[src/rtl/wrpg_seq.sv]
// Test-pattern generator: accumulate / Galois LFSR / counter / end-around-carry modes.
// Optional output weighting is enabled with the WRPG_WEIGHT_EN macro.
module wrpg_seq #(
   parameter int              WIDTH = 8,
   parameter int              CNT_W = 16,
   parameter logic [WIDTH-1:0] POLY = WIDTH'('hB8)
) (
   input  logic             clk,
   input  logic             rst,
   input  logic             start,
   input  logic [1:0]       mode,
   input  logic [WIDTH-1:0] seed,
   input  logic [WIDTH-1:0] addend,
   input  logic             cin,
   input  logic [CNT_W-1:0] num_pat,
`ifdef WRPG_WEIGHT_EN
   input  logic [1:0]       weight,
`endif
   input  logic             ready,
   output logic             valid,
   output logic [WIDTH-1:0] pattern,
   output logic             cout,
   output logic [CNT_W-1:0] pat_idx,
   output logic             busy,
   output logic             done
);

   typedef enum logic [1:0] {IDLE, RUN, DONE} state_t;

   state_t           state, state_n;
   logic [WIDTH-1:0] acc;
   logic             carry_reg;
   logic [1:0]       cfg_mode;
   logic [WIDTH-1:0] cfg_addend;
   logic             cfg_cin;
   logic [CNT_W-1:0] cfg_num;
   logic             load, adv;
   logic [WIDTH+1:0] step_res;

   // Returns {carry_reg_next, cout_next, acc_next} for one generation step.
   function automatic logic [WIDTH+1:0] step(input logic [1:0] m, input logic [WIDTH-1:0] a,
                                             input logic [WIDTH-1:0] ad, input logic ci,
                                             input logic cr);
      logic [WIDTH:0]   sum;
      logic [WIDTH-1:0] nxt;
      logic             co;
      logic             crn;
      sum = '0;
      nxt = a;
      co  = 1'b0;
      crn = cr;
      case (m)
         2'b00: begin
            sum = {1'b0, a} + {1'b0, ad} + {{WIDTH{1'b0}}, ci};
            nxt = sum[WIDTH-1:0];
            co  = sum[WIDTH];
         end
         2'b01: nxt = (a >> 1) ^ (a[0] ? POLY : '0);
         2'b10: begin
            sum = {1'b0, a} + (WIDTH+1)'(1);
            nxt = sum[WIDTH-1:0];
            co  = sum[WIDTH];
         end
         default: begin
            sum = {1'b0, a} + {1'b0, ad} + {{WIDTH{1'b0}}, cr};
            nxt = sum[WIDTH-1:0];
            co  = sum[WIDTH];
            crn = sum[WIDTH];
         end
      endcase
      return {crn, co, nxt};
   endfunction

   assign step_res = step(cfg_mode, acc, cfg_addend, cfg_cin, carry_reg);

   always_ff @(posedge clk) begin
      if (rst) state <= IDLE;
      else     state <= state_n;
   end

   always_comb begin
      state_n = state;
      load    = 1'b0;
      adv     = 1'b0;
      case (state)
         IDLE: begin
            if (start) begin
               load    = 1'b1;
               state_n = (num_pat == '0) ? DONE : RUN;
            end
         end
         RUN: begin
            if (ready) begin
               if (pat_idx == cfg_num - CNT_W'(1)) state_n = DONE;
               else                                adv     = 1'b1;
            end
         end
         DONE:    state_n = IDLE;
         default: state_n = IDLE;
      endcase
   end

   assign valid = (state == RUN);
   assign busy  = (state == RUN);
   assign done  = (state == DONE);

   // Datapath: load on accepted start, advance on each non-final handshake.
   always_ff @(posedge clk) begin
      if (rst) begin
         acc        <= '0;
         carry_reg  <= 1'b0;
         cout       <= 1'b0;
         pat_idx    <= '0;
         cfg_mode   <= '0;
         cfg_addend <= '0;
         cfg_cin    <= 1'b0;
         cfg_num    <= '0;
      end else if (load) begin
         cfg_mode   <= mode;
         cfg_addend <= addend;
         cfg_cin    <= cin;
         cfg_num    <= num_pat;
         acc        <= (mode == 2'b01 && seed == '0) ? WIDTH'(1) : seed;
         carry_reg  <= cin;
         cout       <= 1'b0;
         pat_idx    <= '0;
      end else if (adv) begin
         {carry_reg, cout, acc} <= step_res;
         pat_idx                <= pat_idx + CNT_W'(1);
      end
   end

`ifdef WRPG_WEIGHT_EN
   logic [1:0]       cfg_weight;
   logic [WIDTH-1:0] rot;

   always_ff @(posedge clk) begin
      if (rst)       cfg_weight <= '0;
      else if (load) cfg_weight <= weight;
   end

   assign rot = {acc[0], acc[WIDTH-1:1]};

   always_comb begin
      pattern = acc;
      case (cfg_weight)
         2'd1:    pattern = acc & rot;
         2'd2:    pattern = acc | rot;
         2'd3:    pattern = ~acc;
         default: pattern = acc;
      endcase
   end
`else
   assign pattern = acc;
`endif

endmodule

[config.mk]
export PLATFORM = asap7
export DESIGN_NAME = wrpg_seq
export DESIGN_NICKNAME = d
export VERILOG_FILES = /design/src/rtl/wrpg_seq.sv
export SDC_FILE = /design/constraint.sdc
export NUM_CORES = 1
export LEC_CHECK = 0
export BUFFER_PORTS_ARGS = -buffer_cell BUFx2_ASAP7_75t_R
export CORE_MARGIN = 1
export CORE_UTILIZATION = 59
export CORNER = TC
export DETAILED_ROUTE_END_ITERATION = 8
export PLACE_DENSITY = 0.82
export SLEW_MARGIN = 40
export SYNTH_ARGS = -nofsm -noshare
export SYNTH_HDL_FRONTEND = slang
export SYNTH_SLANG_ARGS = --single-unit
export TNS_END_PERCENT = 1
[constraint.sdc]
# times in ps, capacitances in fF
create_clock -name clk -period 601 [get_ports clk]
set_input_delay 120.2 -clock clk [delete_from_list [all_inputs] [get_ports clk]]
set_output_delay 120.2 -clock clk [all_outputs]
set_load 0.5 [all_outputs]
== Yosys cells after proc, flatten, opt, wreduce, memory -nomap -nowiden ==
Cells that the tools add are included.
Storage, ports and cells
  register bits after elaboration: 55
  bits of input ports: 39
  output and inout port bits: 28
  logic and storage cells: 55
Cells by class
  add/sub/neg operators: 6
  eq/ne operators: 10
  multiplexer cells: 19
  bitwise operators: 1
  reduce and logical (&&, ||, !) cells: 10
Operators with widths (count)
  2-to-1 mux 8 bit: 4
  case mux 8 bit (3 select lines): 1
  adder 9 x 1 -> 9 bit: 2
  adder 16 x 1 -> 16 bit (second input constant): 1
  == test 16 bit: 1
  zero test 16 bit: 1
  subtractor 16 x 1 -> 16 bit (second input constant): 1
  adder 8 x 1 -> 9 bit (second input constant): 1
  adder 8 x 8 -> 9 bit: 1
  zero test 8 bit: 1
  2-to-1 mux 1 bit: 8
  2-to-1 mux 2 bit: 4
  bitwise XOR 7 x 8 -> 8 bit: 1
  == test 2 x 1 -> 1 bit (second input constant): 3
  == test 2 bit (second input constant): 2
  zero test 2 bit: 2
  != test 2 x 1 -> 1 bit (second input constant): 2
  != test 2 bit (second input constant): 2
  case mux 2 bit (2 select lines): 1
  case mux 1 bit (3 select lines): 1
  AND reduction 3 bit: 1
  OR reduction 3 bit: 1
  AND reduction 2 bit: 1
  nonzero test 2 bit: 1
  other kinds (2): 2

== Longest topological paths before layout ==
  word-level depth: 7
  gate-level depth with buffers: 11

== Worst setup path before layout ==
Ideal clock, no wire load.
  path type: reg2reg
  start: reg acc[0] (netlist: pattern[0])
  end: reg acc[7] (netlist: pattern[7])
  setup time: 20.2 ps
  arrival time: 439.6 ps
  required time: 580.8 ps
  setup slack: 141.3 ps
  stages on the path, launching flop included: 11
  path buffers: 1
  period minus slack after synthesis: 459.7 ps
  cells stage by stage: DFFHQNx1 -> BUFx2 -> NOR2x1 -> FAx1 -> NOR3x1 -> NAND2x1 -> OR3x1 -> OR3x1 -> XOR2x2 -> AO221x1 -> OA211x2
Between the ends
  longest elaborated chain between the ends: 5
Ends and longest elaborated chain
  from (decl): line 31  | logic [WIDTH-1:0] acc;
  from (signal assigned): line 123  | acc <= (mode == 2'b01 && seed == '0) ? WIDTH'(1) : seed;
  from (signal assigned): line 128  | {carry_reg, cout, acc} <= step_res;
  adder 8 x 8 -> 9 bit / 2-to-1 mux 8 bit (equally long branches): line 54, 65, 58
  adder 9 x 1 -> 9 bit (tied with other cells): line 65  | sum = {1'b0, a} + {1'b0, ad} + {{WIDTH{1'b0}}, cr};
  case mux 8 bit (3 select lines) *: line 52  | case (m)
  2-to-1 mux 8 bit *: line 127  | end else if (adv) begin
  2-to-1 mux 8 bit *: line 118  | end else if (load) begin
Every way passes the cells marked *; elsewhere a longest branch is shown, timed or not. The select of a mux whose other input is x is not followed.
A chain may end at the register's enable or synchronous reset.

== Worst setup path after layout ==
  start: reg acc[1] (netlist: pattern[1])
  end: reg acc[7] (netlist: pattern[7])
Between the ends
  longest elaborated chain between the ends: 5
Ends and longest elaborated chain (line)
  adder 8 x 8 -> 9 bit: 54, 65
  adder 9 x 1 -> 9 bit, on equally long branches: 65, 54
  case mux 8 bit (3 select lines) *: 52
  2-to-1 mux 8 bit *: 127
  2-to-1 mux 8 bit *: 118
Marked as above.

==> summary.md <==
| Metric | Value |
|---|---|
| Hold Path Sink | `cout` |
| Share of layout cells above drive strength 1 | `0.4602` |
| Most frequent cells after synthesis | `55 x DFFHQNx1, 39 x OA211x2, 38 x NAND2x1, 36 x XNOR2x2, 35 x INVx1` |
| Iteration-0 DRC count of the detailed router | `119` |
| Mean Syn Cell Area | `0.1273 µm²` |
| Status | `completed` |
| Gr usage total | `0.1037` |
| Reg-to-reg endpoint | `pattern[7]` |
| GR Overflow Total | `0` |
| Syn Inst Count | `483` |
| CP required | `654 ps` |
| Startpoint types | `flip-flop` |
| PwrDens | `4671 nW/µm²` |
| Routed wl M4 | `approximately 84 µm` |
| Most frequent cell after synthesis | `DFFHQNx1` |
| Clk slew on worst S/H paths | `51 ps` |
| Mapped Nets | `523` |
| Non-Filler Instances | `around 600` |
| DR DRC count | `0` |
| Placed cell count | `between 500 and 600` |
| Min cycle time layout | `between 400 and 500 ps` |
| Seq pwr share | `0.426` |
| Cells on Worst Hold Path | `1` |
| Clk_skew | `slightly below 7 ps` |
| Yosys warns | `1` |
| Core area | `around 100 µm²` |
| Post-route cell area | `67.37 µm²` |
| CTS Buf Count | `5` |
| Synth unique cells | `40` |
| Setup Buffers After CTS | `0` |
| DP HPWL | `1006 µm` |
| Port buffer count | `66` |
| Area contributors post-synth | `DFFHQNx1 26%, XNOR2x2 9.4%, OA211x2 7.4%` |
| Die Ht | `12.21 µm` |
| N_diodes | `0` |
| NetSw | `between 0.1 and 0.15 mW` |
| Worst-Margin Slew | `173.3 ps` |
| RR Startpoint | `pattern[1]` |
| Top cell type's share of synthesized area | `0.2608` |
| Detail Route Antenna Nets | `0` |
| Crit path DAT | `~530 ps` |
| Internal | `around 0.21 mW` |
| Fin Setup TNS | `0 ps` |
| Clk pwr share | `0.191` |
| DRT Pass-1 Iters | `4` |
| Largest registers | `cfg_num: 16 flops, pat_idx: 16 flops` |
| Hold Crit Start | `cout` |
| Combinational power share | `0.383` |
| Placer Congestion | `0.5380` |
| Crit path max-delay family | `simple AND/OR/NAND/NOR gates` |
| Worst reg2reg setup slack | `124 ps` |
| Final period utilization | `0.7942` |
| Crit path max fanout | `8` |
| Max Root-Sink Buffers | `2` |
| Hold Crit Class | `flip-flop to flip-flop` |
| Io pins | `67` |
| First-pass GRT wire length | `2052 µm` |
| Max Fclk | `2095 MHz` |
| Post-synth ARST share | `0` |
| Largest net degree at the start of global routing | `36` |
| Routed WL | `1266 µm` |
| Final setup viols | `0` |
| # fillers | `558` |
| CTS sink count | `55` |
| Worst-skew pair later-pin latency | `62 ps` |
| Top sig layer | `M5` |
| R2R depth | `9` |
| Fraction of power spent switching nets | `0.3315` |
| Largest stage delay on the critical path | `115 ps` |
| Relative slew slack | `0.4585` |
| WL per Instance | `2.103 µm` |
| Via-to-Cell Ratio | `7.696` |
| Synth Flop Type | `DFFHQNx1` |
| Endpoints failing hold | `0` |
| CP Capture Type | `flip-flop` |
| CP most frequent cell | `OR3x1` |
| Crit Path Class | `flip-flop to flip-flop` |
| Die area | `149.0 µm²` |
| Hold_buf cts | `0` |
| Root buffer cell | `BUFx2` |
| Nets@finish | `567` |
| Via count | `around 4600` |
| Critical path buffer and inverter count | `1` |
| Cell Chain, Critical Path | `INVx1 > FAx1 > NOR3x1 > NAND2x1 > OR3x1 > OR3x1 > XOR2x2 > AO221x1 > OA211x2` |
| Starting Density | `0.6062` |
| Depth of the CTS H-tree | `2` |
| Top cell type by total area after synthesis | `DFFHQNx1` |
| Vias in the first global route | `4529` |
| Leak pwr | `approximately 57 nW` |
| Die Width | `12.21 µm` |
| Post-synthesis register bit count | `55` |
| Mapped cell area | `61.48 µm²` |
| Area Overhead vs Synth | `9.580%` |
| Number of gates resized after cts | `0` |
| Worst VDD drop | `~0.0016 V` |
| CTS tree | `done` |
| Slowest cell on crit path | `FAx1` |
| Std-Cell Rows | `37` |
| Max-slew violation count | `0` |
| DR WL M3 | `707 µm` |
| Register area share after synthesis | `0.2608` |
| DP Area | `approximately 66 µm²` |
| Unrepaired setup endpoints after global routing | `false` |
| Max-cap violations | `0` |
| M2 wire length | `431 µm` |
-- per-stage QoR --
step	worst slack, ps	total power [mW]	hold slack (ps)	util
after floorplan	141.3	0.2441	58.56	-
after global placement	136.8	0.2565	65.07	0.6530
after detailed placement	131.7	0.2587	63.54	0.6555
after CTS	125.2	0.3140	62.42	0.6643
after global routing	108.0	0.3233	65.59	0.6643
final	123.7	0.3147	62.44	0.6643
-- kinds of logic (layout without fill, tap and decap cells) --
group | count (synthesis) | count (layout) | share of synthesized area
compound gates | 119 | 119 | 0.2371
flops | 55 | 55 | 0.2608
buf+inv | 69 | 114 | 0.06640
fa+ha+maj | 6 | 6 | 0.01399
simple gates | 180 | 180 | 0.2808
xor+xnor | 54 | 54 | 0.1409
-- per-layer routing --
metal | up-vias | track usage
M7 | - | 0
M5 | 0 | 0.02764
M3 | 268 | 0.2454
M4 | 55 | 0.01738
M2 | 2498 | 0.2063
M6 | 0 | 0
M1 | 1812 | -
-- power groups by stage --
| stage | sequential (mW) | combinational [mW] | clock [mW] |
|---|---|---|---|
| floorplan | 0.130 | 0.114 | 0 |
| global placement | 0.139 | 0.118 | 0 |
| detailed placement | 0.139 | 0.120 | 0 |
| CTS | 0.134 | 0.120 | 0.0599 |
| global route | 0.135 | 0.125 | 0.0630 |
| finish | 0.134 | 0.121 | 0.0601 |
-- cell usage in the layout (no fill, tap or decap), types with 4 or more instances in the layout --
cell      Yosys  routed
AND4x1       11      11
NOR2x1       14      14
OAI22x1       4       4
MAJx2         5       5
AO21x1       20      20
OAI21x1       7       7
BUFx2        31      71
OA221x2       5       5
AO32x1        5       5
OA22x2        4       4
NOR3x1        8       8
DFFHQNx1     55      55
OR3x1        26      26
AOI21x1       5       5
OR4x1        13      13
OR5x1         6       6
XOR2x2       18      18
OR2x2        17      17
OA211x2      39      39
AND2x2       21      21
INVx1        35      35
XNOR2x2      36      36
OA21x2       14      14
AND3x1       21      21
NAND2x1      38      38
-- layout make-up --
class,instances,area (µm²),area share
well taps,74,2.158,0.03203
clock buffers,7,0.7727,0.01147
flip-flops and latches,55,16.04,0.2380
clock inverters,1,0.1166,0.001731
repair buffers,71,5.395,0.08007
inverters,35,1.531,0.02272
multi-input cells,359,41.36,0.6139
-- worst max path at each step --
stage / start / endpoint / slack, ps / depth (start not counted)
2_1_floorplan: pattern[0] / pattern[7] / 141 / 10
3_3_place_gp: cfg_num[0] / pat_idx[10] / 137 / 8
3_5_place_dp: cfg_num[0] / pat_idx[10] / 132 / 8
4_1_cts: cfg_num[0] / pat_idx[10] / 125 / 8
5_1_grt: cfg_num[0] / pat_idx[10] / 108 / 8
6_report: pattern[1] / pattern[7] / 124 / 9
-- worst register-to-register path, stage delays in order, from the launching register on --
cell and delay, ps:
DFFHQNx1 86, INVx1 38, FAx1 115, NOR3x1 42, NAND2x1 28, OR3x1 37
OR3x1 35, XOR2x2 35, AO221x1 27, OA211x2 26
(Power assumes the default switching activity.)
